==> config.mk <==
export PLATFORM = ihp-sg13g2
export DESIGN_NAME = alu_op_sequencer
export DESIGN_NICKNAME = d
export VERILOG_FILES = /design/src/rtl/alu_pkg.sv /design/src/rtl/alu_ref_model.sv /design/src/rtl/alu_op_sequencer.sv
export SDC_FILE = /design/constraint.sdc
export NUM_CORES = 1
export LEC_CHECK = 0
export BUFFER_PORTS_ARGS = -buffer_cell sg13g2_buf_2
export CORE_AREA = 35 35 98 101
export CTS_CLUSTER_SIZE = 4
export DETAILED_ROUTE_END_ITERATION = 16
export DIE_AREA = 0 0 133 136
export HOLD_SLACK_MARGIN = 0.08
export PLACE_DENSITY_LB_ADDON = 0.15
export REMOVE_ABC_BUFFERS = 1
export SYNTH_ARGS = -nofsm -noshare
export SYNTH_HDL_FRONTEND = slang
export SYNTH_SLANG_ARGS = --single-unit
==> constraint.sdc <==
create_clock -name clk -period 1.63 [get_ports clk]
set_input_delay 0.163 -clock clk [delete_from_list [all_inputs] [get_ports clk]]
set_output_delay 0.163 -clock clk [all_outputs]
set_load 0.03 [all_outputs]
==> src/rtl/alu_pkg.sv <==
// Shared ALU opcode constants and sequencer state encoding.
// Used by simple_alu, alu_op_sequencer, the reference model and benches.
package alu_pkg;

  localparam int OP_W = 4;

  localparam logic [OP_W-1:0] OP_AND    = 4'd0;
  localparam logic [OP_W-1:0] OP_OR     = 4'd1;
  localparam logic [OP_W-1:0] OP_XOR    = 4'd2;
  localparam logic [OP_W-1:0] OP_NOT_A  = 4'd3;
  localparam logic [OP_W-1:0] OP_NOT_B  = 4'd4;
  localparam logic [OP_W-1:0] OP_ADD    = 4'd5;
  localparam logic [OP_W-1:0] OP_SUB    = 4'd6;
  localparam logic [OP_W-1:0] OP_PASS_A = 4'd7;
  localparam logic [OP_W-1:0] OP_PASS_B = 4'd8;

  typedef enum logic [1:0] {
    IDLE  = 2'd0,
    DRIVE = 2'd1,
    EMIT  = 2'd2,
    DONE  = 2'd3
  } seq_state_e;

endpackage

==> src/rtl/alu_ref_model.sv <==
// Combinational golden model of simple_alu for result self-checking.
// Ports: a_i/b_i operands, op_i opcode, exp_o expected result (0 for
// undefined opcodes).
module alu_ref_model
  import alu_pkg::*;
#(
  parameter int WIDTH = 1
) (
  input  logic [WIDTH-1:0] a_i,
  input  logic [WIDTH-1:0] b_i,
  input  logic [OP_W-1:0]  op_i,
  output logic [WIDTH-1:0] exp_o
);

  always_comb begin
    exp_o = '0;
    case (op_i)
      OP_AND:    exp_o = a_i & b_i;
      OP_OR:     exp_o = a_i | b_i;
      OP_XOR:    exp_o = a_i ^ b_i;
      OP_NOT_A:  exp_o = ~a_i;
      OP_NOT_B:  exp_o = ~b_i;
      OP_ADD:    exp_o = a_i + b_i;
      OP_SUB:    exp_o = a_i - b_i;
      OP_PASS_A: exp_o = a_i;
      OP_PASS_B: exp_o = b_i;
      default:   exp_o = '0;
    endcase
  end

endmodule

==> src/rtl/alu_op_sequencer.sv <==
// Sweeps an attached ALU through opcodes 0..NUM_OPS-1 for one latched
// operand pair and streams each settled result out on a valid/ready port.
// Ports: clk/rst_n (sync, active low); start_valid/start_ready with
// a_in/b_in; alu_a/alu_b/alu_sel/alu_result to the ALU; res_valid/
// res_ready/res_op/res_data result stream; busy; done pulse.
// Build option ALU_SEQ_CHECK_EN adds mismatch and err_count (8-bit sat.)
// driven by an internal alu_ref_model.
module alu_op_sequencer
  import alu_pkg::*;
#(
  parameter int WIDTH   = 1,
  parameter int NUM_OPS = 9,
  parameter int SETTLE  = 1
) (
  input  logic             clk,
  input  logic             rst_n,
  input  logic             start_valid,
  output logic             start_ready,
  input  logic [WIDTH-1:0] a_in,
  input  logic [WIDTH-1:0] b_in,
  output logic [WIDTH-1:0] alu_a,
  output logic [WIDTH-1:0] alu_b,
  output logic [OP_W-1:0]  alu_sel,
  input  logic [WIDTH-1:0] alu_result,
  output logic             res_valid,
  input  logic             res_ready,
  output logic [OP_W-1:0]  res_op,
  output logic [WIDTH-1:0] res_data,
  output logic             busy,
  output logic             done
`ifdef ALU_SEQ_CHECK_EN
  ,
  output logic             mismatch,
  output logic [7:0]       err_count
`endif
);

  localparam int CW = (SETTLE > 1) ? $clog2(SETTLE) : 1;
  localparam logic [CW-1:0]   CNT_LAST = CW'(SETTLE - 1);
  localparam logic [OP_W-1:0] OP_LAST  = OP_W'(NUM_OPS - 1);

  seq_state_e       state_q, state_d;
  logic [OP_W-1:0]  op_q, op_d;
  logic [CW-1:0]    cnt_q, cnt_d;
  logic [WIDTH-1:0] a_q, a_d;
  logic [WIDTH-1:0] b_q, b_d;
  logic [WIDTH-1:0] data_q, data_d;
  logic [OP_W-1:0]  rop_q, rop_d;

  always_ff @(posedge clk) begin
    if (!rst_n) begin
      state_q <= IDLE;
      op_q    <= '0;
      cnt_q   <= '0;
      a_q     <= '0;
      b_q     <= '0;
      data_q  <= '0;
      rop_q   <= '0;
    end else begin
      state_q <= state_d;
      op_q    <= op_d;
      cnt_q   <= cnt_d;
      a_q     <= a_d;
      b_q     <= b_d;
      data_q  <= data_d;
      rop_q   <= rop_d;
    end
  end

  always_comb begin
    state_d     = state_q;
    op_d        = op_q;
    cnt_d       = cnt_q;
    a_d         = a_q;
    b_d         = b_q;
    data_d      = data_q;
    rop_d       = rop_q;
    start_ready = 1'b0;
    res_valid   = 1'b0;
    busy        = 1'b1;
    done        = 1'b0;
    alu_sel     = op_q;
    unique case (state_q)
      IDLE: begin
        start_ready = 1'b1;
        busy        = 1'b0;
        alu_sel     = '0;
        if (start_valid) begin
          a_d     = a_in;
          b_d     = b_in;
          op_d    = '0;
          cnt_d   = '0;
          state_d = DRIVE;
        end
      end
      DRIVE: begin
        // Sample only after the ALU inputs have been stable SETTLE cycles.
        if (cnt_q == CNT_LAST) begin
          cnt_d   = '0;
          data_d  = alu_result;
          rop_d   = op_q;
          state_d = EMIT;
        end else begin
          cnt_d = cnt_q + 1'b1;
        end
      end
      EMIT: begin
        res_valid = 1'b1;
        if (res_ready) begin
          if (op_q == OP_LAST) begin
            state_d = DONE;
          end else begin
            op_d    = op_q + 1'b1;
            state_d = DRIVE;
          end
        end
      end
      DONE: begin
        done    = 1'b1;
        state_d = IDLE;
      end
      default: state_d = IDLE;
    endcase
  end

  assign alu_a    = a_q;
  assign alu_b    = b_q;
  assign res_op   = rop_q;
  assign res_data = data_q;

`ifdef ALU_SEQ_CHECK_EN
  logic [WIDTH-1:0] exp_w;
  logic [7:0]       err_q, err_d;
  logic             start_hs;
  logic             accept;

  alu_ref_model #(
    .WIDTH(WIDTH)
  ) u_ref (
    .a_i  (a_q),
    .b_i  (b_q),
    .op_i (rop_q),
    .exp_o(exp_w)
  );

  assign start_hs = (state_q == IDLE) && start_valid;
  assign accept   = (state_q == EMIT) && res_ready;
  assign mismatch = (state_q == EMIT) && (data_q != exp_w);

  always_comb begin
    err_d = err_q;
    if (start_hs) begin
      err_d = '0;
    end else if (accept && mismatch && (err_q != 8'hFF)) begin
      err_d = err_q + 8'd1;
    end
  end

  always_ff @(posedge clk) begin
    if (!rst_n) begin
      err_q <= '0;
    end else begin
      err_q <= err_d;
    end
  end

  assign err_count = err_q;
`endif

endmodule

==> ihp-sg13g2_excerpts/config.mk <==
# From ihp-sg13g2/config.mk (excerpt)
# The design's config.mk overrides what is set with ?=.
export DONT_USE_CELLS += \
sg13g2_lgcp_1 \
sg13g2_sighold \
sg13g2_slgcp_1 \
sg13g2_dfrbp_2
export IO_PLACER_V ?= Metal2
export IO_PLACER_H ?= Metal3
export CORE_MARGIN ?= 17.5
export PLACE_DENSITY ?= 0.65
export MIN_ROUTING_LAYER    ?= Metal2
export MAX_ROUTING_LAYER    ?= Metal5
==> ihp-sg13g2_excerpts/tech.lef <==
# From ihp-sg13g2/lef/sg13g2_tech.lef (excerpt)
LAYER Metal2
  TYPE ROUTING ;
  DIRECTION VERTICAL ;
  PITCH 0.48 ;
  WIDTH 0.20 ;
END Metal2
LAYER Metal3
  TYPE ROUTING ;
  DIRECTION HORIZONTAL ;
  PITCH 0.42 ;
  WIDTH 0.20 ;
END Metal3
LAYER Metal4
  TYPE ROUTING ;
  DIRECTION VERTICAL ;
  PITCH 0.48 ;
  WIDTH 0.20 ;
END Metal4
LAYER Metal5
  TYPE ROUTING ;
  DIRECTION HORIZONTAL ;
  PITCH 0.42 ;
  WIDTH 0.20 ;
END Metal5
# From ihp-sg13g2/lef/sg13g2_stdcell.lef (excerpt)
SITE CoreSite
  CLASS CORE ;
  SIZE 0.48 BY 3.78 ;
END CoreSite
==> ihp-sg13g2_excerpts/setRC.tcl <==
# From ihp-sg13g2/setRC.tcl (excerpt)
# kohm/um and pF/um, for estimates until the routed wires are extracted.
set_layer_rc -layer Metal2 -resistance 2.53519E-03 -capacitance 1.69121E-04
set_layer_rc -layer Metal3 -resistance 1.54329E-03 -capacitance 1.82832E-04
set_layer_rc -layer Metal4 -resistance 6.31424E-04 -capacitance 1.66454E-04
set_layer_rc -layer Metal5 -resistance 6.84051E-04 -capacitance 8.57431E-05
set_wire_rc -signal -resistance 2.07259E-03 -capacitance 1.73072E-04
set_wire_rc -clock -resistance 2.48603E-03 -capacitance 1.44812E-04
==> ihp-sg13g2_excerpts/cells.lib <==
/* Excerpt of the cell library that the flow read, with its values unchanged. It holds, for a
   selection of cell families, the type with the most instances after synthesis (run 1). It also
   covers part of the worst setup path after layout (run 1). Delay tables are given for some arcs of
   that path, cut to the rows and columns near its slews and loads. Other cells, attributes and
   tables are omitted. */
/* ihp-sg13g2/lib/sg13g2_stdcell_typ_1p20V_25C.lib */
library (sg13g2_stdcell_typ_1p20V_25C) {
  delay_model : table_lookup;
  capacitive_load_unit (1,pf);
  leakage_power_unit : "1pW";
  time_unit : "1ns";
  voltage_unit : "1V";
  input_threshold_pct_fall : 50;
  input_threshold_pct_rise : 50;
  nom_temperature : 25;
  nom_voltage : 1.2;
  output_threshold_pct_fall : 50;
  output_threshold_pct_rise : 50;
  slew_lower_threshold_pct_fall : 20;
  slew_lower_threshold_pct_rise : 20;
  slew_upper_threshold_pct_fall : 80;
  slew_upper_threshold_pct_rise : 80;
  operating_conditions (sg13g2_stdcell_typ_1p20V_25C) {
    process : 1;
    temperature : 25;
    voltage : 1.2;
  }
  lu_table_template (TIMING_DELAY_7x7ds1) {
    variable_1 : input_net_transition;
    variable_2 : total_output_net_capacitance;
  }
  cell (sg13g2_a21oi_1) {
    area : 9.072;
    cell_leakage_power : 114.477;
    pin (Y) {
      direction : "output";
      function : "!((A1*A2)+B1)";
    }
    pin (A1) {
      direction : "input";
      capacitance : 0.00301392;
    }
    pin (A2) {
      direction : "input";
      capacitance : 0.00304949;
    }
    pin (B1) {
      direction : "input";
      capacitance : 0.00287829;
    }
  }
  cell (sg13g2_buf_1) {
    area : 7.2576;
    pin (X) {
      direction : "output";
      function : "A";
      timing () {
        related_pin : "A";
        timing_sense : positive_unate;
        timing_type : combinational;
        cell_fall (TIMING_DELAY_7x7ds1) {
          index_1 ("0.0186, 0.0966");
          index_2 ("0.0234, 0.039, 0.0648");
          values ( \
            "0.107891, 0.142774, 0.200168", \
            "0.142136, 0.177085, 0.234525" \
          );
        }
      }
    }
    pin (A) {
      direction : "input";
      capacitance : 0.00226339;
    }
  }
  cell (sg13g2_buf_2) {
    area : 9.072;
    pin (X) {
      direction : "output";
      function : "A";
      timing () {
        related_pin : "A";
        timing_sense : positive_unate;
        timing_type : combinational;
        cell_rise (TIMING_DELAY_7x7ds1) {
          index_1 ("0.0186, 0.0966, 0.174");
          index_2 ("0.001, 0.0468");
          values ( \
            "0.0560683, 0.126202", \
            "0.0935084, 0.164723", \
            "0.117733, 0.190429" \
          );
        }
      }
    }
    pin (A) {
      direction : "input";
      capacitance : 0.00261926;
    }
  }
  cell (sg13g2_dfrbpq_1) {
    area : 48.9888;
    cell_leakage_power : 510.516;
    pin (Q) {
      direction : "output";
      function : "IQ";
      timing () {
        related_pin : "CLK";
        timing_sense : non_unate;
        timing_type : rising_edge;
        cell_rise (TIMING_DELAY_7x7ds1) {
          index_1 ("0.0186, 0.0966");
          index_2 ("0.0234, 0.039, 0.0648");
          values ( \
            "0.221556, 0.264872, 0.336742", \
            "0.259702, 0.303134, 0.374646" \
          );
        }
      }
    }
    pin (CLK) {
      direction : "input";
      capacitance : 0.00276968;
    }
    pin (D) {
      direction : "input";
      capacitance : 0.00141962;
    }
    pin (RESET_B) {
      direction : "input";
      capacitance : 0.00508666;
    }
    ff (IQ,IQN) {
      clear : "RESET_B'";
      clocked_on : "CLK";
      next_state : "D";
    }
  }
  cell (sg13g2_nand2_1) {
    area : 7.2576;
    cell_leakage_power : 81.2456;
    pin (Y) {
      direction : "output";
      function : "!(A*B)";
    }
    pin (A) {
      direction : "input";
      capacitance : 0.00288593;
    }
    pin (B) {
      direction : "input";
      capacitance : 0.00297812;
    }
  }
  cell (sg13g2_nor2b_1) {
    area : 9.072;
    cell_leakage_power : 130.258;
    pin (Y) {
      direction : "output";
      function : "!(A+!B_N)";
      timing () {
        related_pin : "A";
        timing_sense : negative_unate;
        timing_type : combinational;
        cell_rise (TIMING_DELAY_7x7ds1) {
          index_1 ("0.0966, 0.174");
          index_2 ("0.001, 0.0234");
          values ( \
            "0.0582541, 0.20336", \
            "0.0706163, 0.236802" \
          );
        }
      }
    }
    pin (A) {
      direction : "input";
      capacitance : 0.00292348;
    }
    pin (B_N) {
      direction : "input";
      capacitance : 0.00226593;
    }
  }
}
======== Yosys cells after proc, flatten, opt, wreduce, memory -nomap -nowiden ========
Index checks and enable logic that the tools add are counted.
word-level totals
  flip-flop bits (word level) ............. 14
  latch bits .............................. 0
  RAM bits ................................ 0
  memory bits (read-only) ................. 0
  bits of input ports ..................... 7
  output and inout bits ................... 15
  word-level logic and storage cells ...... 43
  memories ................................ 0
cells by class
  add/subtract/negate cells ............... 2
  $mul .................................... 0
  div/mod/pow operators ................... 0
  $lt $le $gt $ge ......................... 0
  eq/ne operators ......................... 8
  shift-type cells ........................ 0
  mux-type cells .......................... 17
  bitwise logic cells ..................... 1
  reductions and logical operators ........ 8
operators with widths
  cell                   count
  $mux W4                4
  $mux W2                4
  $ne A2 B2 Y1 const B   4
  $pmux W2 S4            1
  $pmux W4 S2            1
  $mux W1                6
  $reduce_and A2 Y1      3
  $add A4 B1 Y4 const B  1
  $eq A2 B2 Y1 const B   2
  $eq A4 B4 Y1 const B   1
  $reduce_and A4 Y1      1
  $reduce_bool A2 Y1     2
  $reduce_and A3 Y1      1
  $eq A2 B1 Y1 const B   1
  $logic_not A2 Y1       1
  $pmux W1 S2            1
  $add A1 B1 Y1 const B  1
  $not A1 Y1             1

======== Depth between registers and ports, before layout ========
Gate-level depths: netlist (run 1).
  word-level depth ........................ 4
  depth in mapped cells ................... 4

======== Worst setup path after synthesis (run 1) ========
OpenSTA, ideal clock, no wires.
  path kind ............................... register -> register
  start ................................... register state_q[1]
  end ..................................... register op_q[3]
  setup time .............................. 0.126 ns
  arrival ................................. 0.695 ns
  data required time ...................... 1.504 ns
  slack ................................... 0.809 ns
  cell stages (with the launch flop) ...... 5
  cells stage by stage .................... dfrbpq_1 > nor2b_2 > and2_1 > o21ai_1 > a21oi_1
between the ends
  longest elaborated chain between the ends .. 3
  elaborated cells between the ends (all ways) .. 8
  classes of those cells .................. eq/ne (4); mux (1); reduce/logical (3)
RTL lines
  item                                                                 line                    source
  from (decl)                                                          alu_op_sequencer.sv:42  seq_state_e state_q, state_d;
  from (signal assigned)                                               alu_op_sequencer.sv:60  state_q <= state_d;
  $eq A2 B2 Y1 / $logic_not A2 Y1 (equally long branches)              alu_op_sequencer.sv:83  unique case (state_q)
  $ne A2 B2 Y1 (no line) / $reduce_bool A2 Y1 (equally long branches)  -
  $reduce_and A4 Y1 (no line)                                          -
  to (signal assigned)                                                 alu_op_sequencer.sv:61  op_q <= op_d;
  to (decl)                                                            alu_op_sequencer.sv:43  logic [OP_W-1:0] op_q, op_d;
Parallel ways exist; a longest one is shown, timed or not.
A chain may end at the register's enable or synchronous reset.

======== Worst setup path after layout (run 1) ========
  start ................................... register state_q[0]
  end ..................................... output port alu_sel[1]
between the ends
  longest elaborated chain between the ends .. 2
RTL lines
  item              line                    source
  $logic_not A2 Y1  alu_op_sequencer.sv:83
  $mux W4           alu_op_sequencer.sv:83
  to (decl)         alu_op_sequencer.sv:23  output logic [OP_W-1:0] alu_sel,
Every way passes these cells.

======== Use of the excerpt's cells after synthesis (run 1) ========
instances and area
  cell type                      count  total area (um2)
  dfrbpq_1                       13     636.9
  a21oi_1                        11     99.8
  nand2_1                        11     79.8
  nor2b_1                        5      45.4
  buf_2                          1      9.1
  buf_1                          1      7.3
  types not in the excerpt (17)  34     328.4
  total                          76     1206.6

======== Worst setup path after layout (run 1), arc by arc ========
Loads are pin plus wire capacitance. Wire resistance can move a delay away from a plain table lookup.
start of the path
  path kind ............................... register -> output
  launch clock arrival .................... 0.1715 ns
arc by arc
  cell type  pins    transitions  wire delay to the input (ns)  input slew (ns)  fanout  load (pF)  arc delay (ns)
  dfrbpq_1   CLK->Q  rise->rise   0.0000                        0.0764           6       0.0257     0.2563
  nor2_2     A->Y    rise->fall   0.0002                        0.1103           2       0.0098     0.0693
  buf_1      A->X    fall->fall   0.0001                        0.0425           8       0.0338     0.1414
  nor2b_1    A->Y    fall->rise   0.0003                        0.1102           1       0.0043     0.0824
  buf_2      A->X    rise->rise   0.0000                        0.0690           1       0.0372     0.1356
end of the path
  arrival ................................. 0.8579 ns
  data required time ...................... 1.4670 ns
  slack ................................... 0.6091 ns

==> results.cfg, run 1 <==
[status]
status = completed

[floorplan]
dieWidth_um = 133
boundaryPins = 22
coreArea_um2 = 3803
taps = 0
initial_core_util = 0.3173
num_rows = 16
fp.dieH_um = 136
dieArea_um2 = 18090

[worst_hold_path]
hold_class = in2reg
hold_depth = 3

[finish]
antennaDiodeCount = 0
num-nets-final = 123
area_delta_synth_final_pct = 26.77
finish.utilization = 0.4022
drive_gt1_frac = 0.2348
final_cell_count_no_fill = 115
fin_area_um2 = 1530

[route]
first_iter_violations = 10
drtAntennaViolNets = 0
routed_wl_mm = 2.672
drc_errors = 0
dr.pass1.iters = 4
vias = 576
wl_per_cell_um = 23.23
avgViaCountPerCell = 5.009

[global_route]
antenna_found_initial = 0
grt_pass1_vias = 626
grt_use_total = 0.02103
overflow = 0
grt_pass1_wl_mm = 4.132
grt_max_degree = 9

[timing]
finalSetupViolCount = 0
min_period_ps = 1021
final_max_slew_viol_count = 0
whs_ps = 157.4
setup_tns_ps = 0
fmax_ghz = 0.9795
drv_fanout = 0
grt_setup_unrepaired = false
fin_ws_ps = 609.1
relSlewSlack = 0.9273
fin_crit_sh = 0.6263
clock_skew_ps = 5.542
hold_violations = 0
worst_pin_slew_ps = 182.3

[critical_path]
cp_max_fo = 8
worstSetupEndpointType = primary output
critPathSlowestCell = dfrbpq_1
cp-start-kind = register
reg2reg_depth = 4
worstSetupPathType = reg2out
worstPathArrival_ps = 860
slowest_delay_ps = 260
worstPathCellList = nor2_2, buf_1, nor2b_1, buf_2
crit_required_ps = 1470

[logic_synthesis]
synth_area_leader_cell = dfrbpq_1
synth.distinct_cells = 23
yosysSeqAreaShare = 0.5278
ys_warn_count = 1
ys_top_cells_by_count = 13 x dfrbpq_1, 11 x a21oi_1, 11 x nand2_1
synth_ff_type = dfrbpq_1
yosys.area.top_type_share = 0.5278
syn_area_per_cell_um2 = 15.88
synth_area_leaders = dfrbpq_1 53%, a21oi_1 8.3%, nand2_1 6.6%, nand2b_1 4.5%, nor2b_1 3.8%
synth.cell_area_um2 = 1207
synth-seq-cells = 13
synthCells = 76
synth_most_common_cell = dfrbpq_1

[placement]
dp_cells = 111
pre_cts_ws_ps = 732.4
place_area_um2 = 1497
dp_hpwl_mm = 2.232
io_buffers = 21
place_congestion = 0.4840

[power]
power_density_nw_per_um2 = 397.2
ir_drop_v = 0.004707
power.leakage_nw = 145.5
power_mw = 0.6076

[cts]
cts_buffers = 3
ctsHtreeMaxLevel = 1
cts_setup_buffers = 0
cts_root_buf = buf_2
cts_resized = 0
clockBufferDepth = 2
cts.sinks = 13
holdBufCountCts = 0
clock_latency_ps = 170
clk_pin_slew_ps = 80
cts_tree = done

[job]
cap_violations = 0
[state kept, by name, summed over array words and instances (netlist names)]
signal and cells:
alu_a 1, alu_b 1, op_q 4, res_data 1, res_op 4, state_q 2
[cells in the final DEF (no fill, tap or decap), drive strengths merged]
| cell | synthesis | layout |
|---|---|---|
| and2 | 2 | 2 |
| mux2 | 1 | 1 |
| buf | 2 | 28 |
| nand3 | 3 | 3 |
| nand2b | 7 | 7 |
| a21oi | 11 | 11 |
| nor3 | 1 | 1 |
| nand3b | 1 | 1 |
| inv | 3 | 4 |
| nor2 | 6 | 6 |
| or4 | 1 | 1 |
| nor2b | 6 | 6 |
| or3 | 2 | 2 |
| nand2 | 11 | 11 |
| or2 | 1 | 1 |
| a221oi | 1 | 1 |
| dfrbpq | 13 | 13 |
| o21ai | 3 | 3 |
| tiehi | 1 | 13 |
[path summary, 6_finish.rpt]
check	startpoint	to	slack [ps]
setup / recovery	state_q[0]	alu_sel[1]	610
hold reg to reg	alu_b	alu_b	310
setup reg to reg	state_q[0]	res_data	710
hold / removal	b_in	alu_b	160
[cell families (layout without fill, tap and decap cells)]
family                 Yosys count  count (layout)  share of synthesized area
buffers and inverters            5              32                    0.02707
muxes                            1               1                    0.01504
other                            1              13                   0.006015
AOI/OAI and AO/OA               15              15                     0.1173
and+or+nand+nor                 41              41                     0.3068
DFF                             13              13                     0.5278
[where the power goes]
| group | internal [mW] | switching, mW |
|---|---|---|
| logic | 0.0243 | 0.0387 |
| clock network | 0.0389 | 0.0638 |
| registers | 0.437 | 0.00489 |
[metal layers]
layer   GRT usage  routed length (um)  up-vias
Metal3    0.03361                1167        2
Metal4          0                  10        0
Metal5          0                   0        -
Metal1          -                   -      327
Metal2    0.05274                1494      247
[worst max-delay path, delay by kind of cell (launching register included)]
family,cells,cell delay [ps]
and+or+nand+nor,2,150
buffers and inverters,2,280
DFF,1,260
[cell type report]
cell class,instances,area (um^2)
tie,13,94.35
sequential,13,636.9
timing repair buffer,25,219.5
multi-input combinational,57,529.8
clock inverter,1,5.443
fill,250,2273
clock buffer,3,27.22
inverter,3,16.33
Note: power is estimated with default switching activity, not from simulation.
==> run 2, diff against run 1 <==
==> constraint.sdc (replaced) <==
create_clock -name clk -period 0.9 [get_ports clk]
set_input_delay 0.09 -clock clk [delete_from_list [all_inputs] [get_ports clk]]
set_output_delay 0.09 -clock clk [all_outputs]
set_load 0.03 [all_outputs]
==> results.cfg, run 2 (synthesis gave the netlist of run 1 again) <==
[status]
status = completed

[critical_path]
critPathSlowestCell = dfrbpq_2
worstSetupEndpointType = primary output
crit_end = alu_sel[0]
r2r_start = state_q[1]
worstPathCellList = nor2_2, buf_2, nor2_1, buf_2
cp-start-kind = register
critPathMostFrequentCell = buf_2
reg2reg_to = op_q[0]
worstSetupPathType = reg2out
worstPathArrival_ps = 760
crit_required_ps = 810
reg2reg_depth = 3
cp_max_fo = 6
startpoint = state_q[0]
r2r_setup_slack_ps = 90
slowest_delay_ps = 230

[route]
wl_per_cell_um = 21.82
drc_errors = 0
routed_wl_mm = 2.618
dr.pass1.iters = 3
vias = 579
drtAntennaViolNets = 0
first_iter_violations = 20
avgViaCountPerCell = 4.825

[cts]
cts.sinks = 13
cts_buffers = 3
clock_latency_ps = 180
clk_pin_slew_ps = 80
cts_root_buf = buf_2
ctsHtreeMaxLevel = 1
clockBufferDepth = 2
cts_tree = done

[finish]
final_cell_mix = 26 x buf_2, 13 x tiehi, 11 x nand2_1, 11 x a21oi_1, 10 x dfrbpq_1
fillers = 251
antennaDiodeCount = 0
final_cell_count_no_fill = 120
final_common_cell = buf_2
num-nets-final = 128
area_delta_synth_final_pct = 34.29
drive_gt1_frac = 0.3000

[timing]
relSlewSlack = 0.9360
drv_fanout = 0
min_period_ps = 854.8
clock_skew_ps = 7.814
setup_tns_ps = 0
grt_setup_unrepaired = true
fin_crit_sh = 0.9498
hold_violations = 0
final_max_slew_viol_count = 0
worst_pin_slew_ps = 160.5
finalSetupViolCount = 0
fmax_ghz = 1.170

[power]
power_density_nw_per_um2 = 693.0
ir_drop_v = 0.004036
power.leakage_nw = 141.5

[worst_hold_path]
hold_class = in2reg

[floorplan]
boundaryPins = 22
coreArea_um2 = 3803
initial_core_util = 0.3173
dieWidth_um = 133
taps = 0
num_rows = 16
fp.dieH_um = 136
dieArea_um2 = 18090

[global_route]
grt_pass1_wl_mm = 3.945
overflow = 0
grt_max_degree = 9
grt_use_total = 0.02037
grt_pass1_vias = 610
antenna_found_initial = 0

[placement]
io_buffers = 21
place_congestion = 0.4800
dp_cells = 112
dp_hpwl_mm = 2.156

[job]
cap_violations = 0
run 2: changes by cell type in the layout (fill, tap and decap cells not counted):
cell	delta
buf_2	+2
nor2b_1	-3
dfrbpq_2	+3
dlygate4sd3_1	+3
buf_1	-1
nor2b_2	+3
buf_4	+1
dfrbpq_1	-3
run 2: worst min path at each step:
stage | endpoint | from | cells past startpoint
after CTS | op_q[2] | rst_n | 3
after global placement | res_data | alu_result | 3
final | op_q[2] | rst_n | 3
after floorplan | res_data | alu_result | 2
after detailed placement | res_data | alu_result | 3
after global routing | alu_a | start_valid | 3
run 2: cell type report:
| type | count | area (um^2) | share of cell area |
|---|---|---|---|
| clock buffers | 3 | 27.22 | 0.01680 |
| tie cells | 13 | 94.35 | 0.05823 |
| repair buffers | 30 | 293.9 | 0.1814 |
| inverters | 3 | 16.33 | 0.01008 |
| clock inverters | 1 | 5.443 | 0.003359 |
| flip-flops and latches | 13 | 642.3 | 0.3964 |
| multi-input cells | 57 | 540.7 | 0.3337 |
run 2: routing by layer:
metal	vias up	routed length, um	global-route usage
Metal5	-	0	0
Metal1	340	-	-
Metal2	237	1496	0.05071
Metal4	0	9	0
Metal3	2	1112	0.03283
run 2: worst max-delay path: cells and delay by family, from the launching register on:
| kind | cells | cell delay [ps] |
|---|---|---|
| flops | 1 | 230 |
| buf+inv | 2 | 230 |
| simple gates | 2 | 130 |
run 2: per-stage QoR:
stage / total power [mW] / hold WS [ps] / worst slack (ps) / utilization / cell area, um^2
2_1_floorplan: 0.8877 / 195.8 / 77.58 / - / 1277
3_3_place_gp: 0.9348 / 264.8 / 31.11 / 0.3955 / 1504
3_5_place_dp: 0.9352 / 265.3 / 19.37 / 0.3955 / 1504
4_1_cts: 1.135 / 84.43 / 19.05 / 0.4218 / 1604
5_1_grt: 1.161 / 94.04 / -13.23 / 0.4261 / 1620
6_report: 1.123 / 93.98 / 45.16 / 0.4261 / 1620
run 2: timing repair:
action / CTS / global route
setup endpoints to repair: 7 / 5
endpoints found under the hold margin: 3 / 0
hold buffers: 3 / 0
setup buffers: 1 / 0
pin swaps: 1 / 1
gates resized for setup: 4 / 5
run 2: power by group:
part | internal (mW) | switching, mW | total, mW
Combinational | 0.0565 | 0.0733 | 0.130
Clock | 0.0706 | 0.121 | 0.191
Sequential | 0.792 | 0.00931 | 0.802
Total | 0.919 | 0.203 | 1.12
==> run 3, diff against run 2 <==
--- a/config.mk
+++ b/config.mk
@@ -5,13 +5,13 @@
 export SDC_FILE = /design/constraint.sdc
 export NUM_CORES = 1
 export LEC_CHECK = 0
+export ABC_AREA = 1
 export BUFFER_PORTS_ARGS = -buffer_cell sg13g2_buf_2
 export CORE_AREA = 35 35 98 101
 export CTS_CLUSTER_SIZE = 4
 export DETAILED_ROUTE_END_ITERATION = 16
 export DIE_AREA = 0 0 133 136
 export HOLD_SLACK_MARGIN = 0.08
-export PLACE_DENSITY_LB_ADDON = 0.15
 export REMOVE_ABC_BUFFERS = 1
 export SYNTH_ARGS = -nofsm -noshare
 export SYNTH_HDL_FRONTEND = slang
==> results.cfg, run 3 <==
[critical_path]
worstPathArrival_ps = 930
worstSetupPathType = reg2reg
crit_required_ps = 960
cp_max_fo = 5
cp-start-kind = register
worstSetupEndpointType = register
r2r_setup_slack_ps = 40

[power]
internal_power_mw = 0.9913
p_comb_frac = 0.188
power.leakage_nw = 132.8
ir_drop_v = 0.003845
clockPowerShare = 0.151
p_seq_frac = 0.661
power_density_nw_per_um2 = 723.6
swShare = 0.2287
p_sw_mw = 0.2940

[finish]
area_delta_synth_final_pct = 40.86
regArea_um2 = 642.3
final_cell_mix = 20 x buf_2, 15 x inv_1, 14 x nor2_1, 13 x tiehi
drive_gt1_frac = 0.3431
final_common_cell = buf_2
fillers = 255
num-nets-final = 145
multi_input_area_um2 = 557.0
antennaDiodeCount = 0

[logic_synthesis]
synth.distinct_cells = 15
yosys.area.top_type_share = 0.5050
synthCells = 93
ys_top_cells_by_count = 20 x nor2_1, 15 x inv_1, 13 x dfrbpq_1
synth.cell_area_um2 = 1261
synth_most_common_cell = nor2_1
synth_ff_type = dfrbpq_1
synth_area_leaders = dfrbpq_1 51%, nor2_1 12%, a21oi_1 7.2%, inv_1 6.5%, nand2_1 5.2%
ys_warn_count = 1
synth_area_leader_cell = dfrbpq_1
yosysSeqAreaShare = 0.5050
synth-seq-cells = 13
syn_area_per_cell_um2 = 13.56

[route]
vias = 678
first_iter_violations = 14
avgViaCountPerCell = 4.949
routed_wl_mm = 3.019
drc_errors = 0
drtAntennaViolNets = 0
dr.pass1.iters = 4
wl_per_cell_um = 22.04

[global_route]
overflow = 0
grt_pass1_wl_mm = 4.377
grt_pass1_vias = 690
grt_use_total = 0.02208
antenna_found_initial = 0
grt_max_degree = 9

[cts]
clk_pin_slew_ps = 80
ctsHtreeMaxLevel = 1
cts.sinks = 13
cts_tree = done
cts_buffers = 3
clockBufferDepth = 2
cts_root_buf = buf_2
clock_latency_ps = 170

[timing]
setup_tns_ps = 0
worst_pin_slew_ps = 137.5
fin_ws_ps = 36.97
min_period_ps = 863.0
fin_crit_sh = 0.9589
fmax_ghz = 1.159
drv_fanout = 0
hold_violations = 0
final_max_slew_viol_count = 0
finalSetupViolCount = 0
grt_setup_unrepaired = true
relSlewSlack = 0.9451
clock_skew_ps = 5.765

[placement]
dp_hpwl_mm = 2.399
io_buffers = 21
pre_cts_ws_ps = -8.338
place_congestion = 0.5082

[floorplan]
boundaryPins = 22
fp.dieH_um = 136
dieArea_um2 = 18090
num_rows = 16
initial_core_util = 0.3316
taps = 0
coreArea_um2 = 3803
dieWidth_um = 133

[job]
cap_violations = 0

[worst_hold_path]
hold_class = in2reg

[status]
status = completed
run 3: kinds of logic after synthesis:
family                 after synthesis  share of synthesized area
other                                1                   0.005755
buffers and inverters               18                    0.08201
AOI/OAI and AO/OA                   17                     0.1223
and+or+nand+nor                     44                     0.2849
DFF                                 13                     0.5050
run 3: through the flow:
| step | total power, mW | utilization | hold WS [ps] | instances | cell area (um^2) |
|---|---|---|---|---|---|
| 2_1_floorplan | 0.9809 | - | 177.1 | 103 | 1334 |
| 5_1_grt | 1.344 | 0.4671 | 114.2 | 137 | 1776 |
| 4_1_cts | 1.255 | 0.4265 | 110.4 | 135 | 1622 |
| 3_3_place_gp | 1.059 | 0.4103 | 261.0 | 129 | 1560 |
| 6_report | 1.285 | 0.4671 | 120.4 | 137 | 1776 |
| 3_5_place_dp | 1.062 | 0.4103 | 267.5 | 129 | 1560 |
run 3: worst max-delay path, cell delays in order (launching register included):
cell and delay [ps]:
dfrbpq_2 240, inv_4 40, nand3_1 100, buf_1 100, nand2_2 50, nand2_2 80, nor2b_2 50, nor2b_1 40
nor2_2 40
run 3: repair_timing:
action,CTS,global route
hold endpoints to repair,1,0
setup endpoints to repair,10,15
setup buffers,1,2
gates resized for setup,3,25
pin swaps,0,4
hold buffers,1,0
run 3: power by group through the flow:
stage	clock network, mW	registers, mW	logic [mW]
after floorplan	0	0.883	0.0983
after detailed placement	0	0.864	0.197
after CTS	0.205	0.847	0.203
final	0.194	0.850	0.241
after global routing	0.226	0.852	0.266
after global placement	0	0.863	0.196
run 3: layer usage:
| metal | vias to the layer above | track usage | wire (um) | share of wire |
|---|---|---|---|---|
| Metal1 | 375 | - | - | - |
| Metal2 | 297 | 0.04944 | 1537 | 0.51 |
| Metal3 | 6 | 0.03987 | 1461 | 0.48 |
| Metal4 | 0 | 0 | 21 | 0.0070 |
| Metal5 | - | 0 | 0 | 0 |
run 3: cell type report:
type,count,area share
clock buffer,3,0.01532
tie,13,0.05312
sequential,13,0.3616
clock inverter,1,0.003064
multi-input combinational,61,0.3136
inverter,16,0.05312
timing repair buffer,30,0.2002
run 3: worst paths after layout:
path / end / from / depth (start not counted)
worst min-delay path: alu_b / b_in / 3
worst min register to register: alu_b / alu_b / 2
worst max-delay path: op_q[3] / state_q[0] / 8
worst max register to register: op_q[3] / state_q[0] / 8
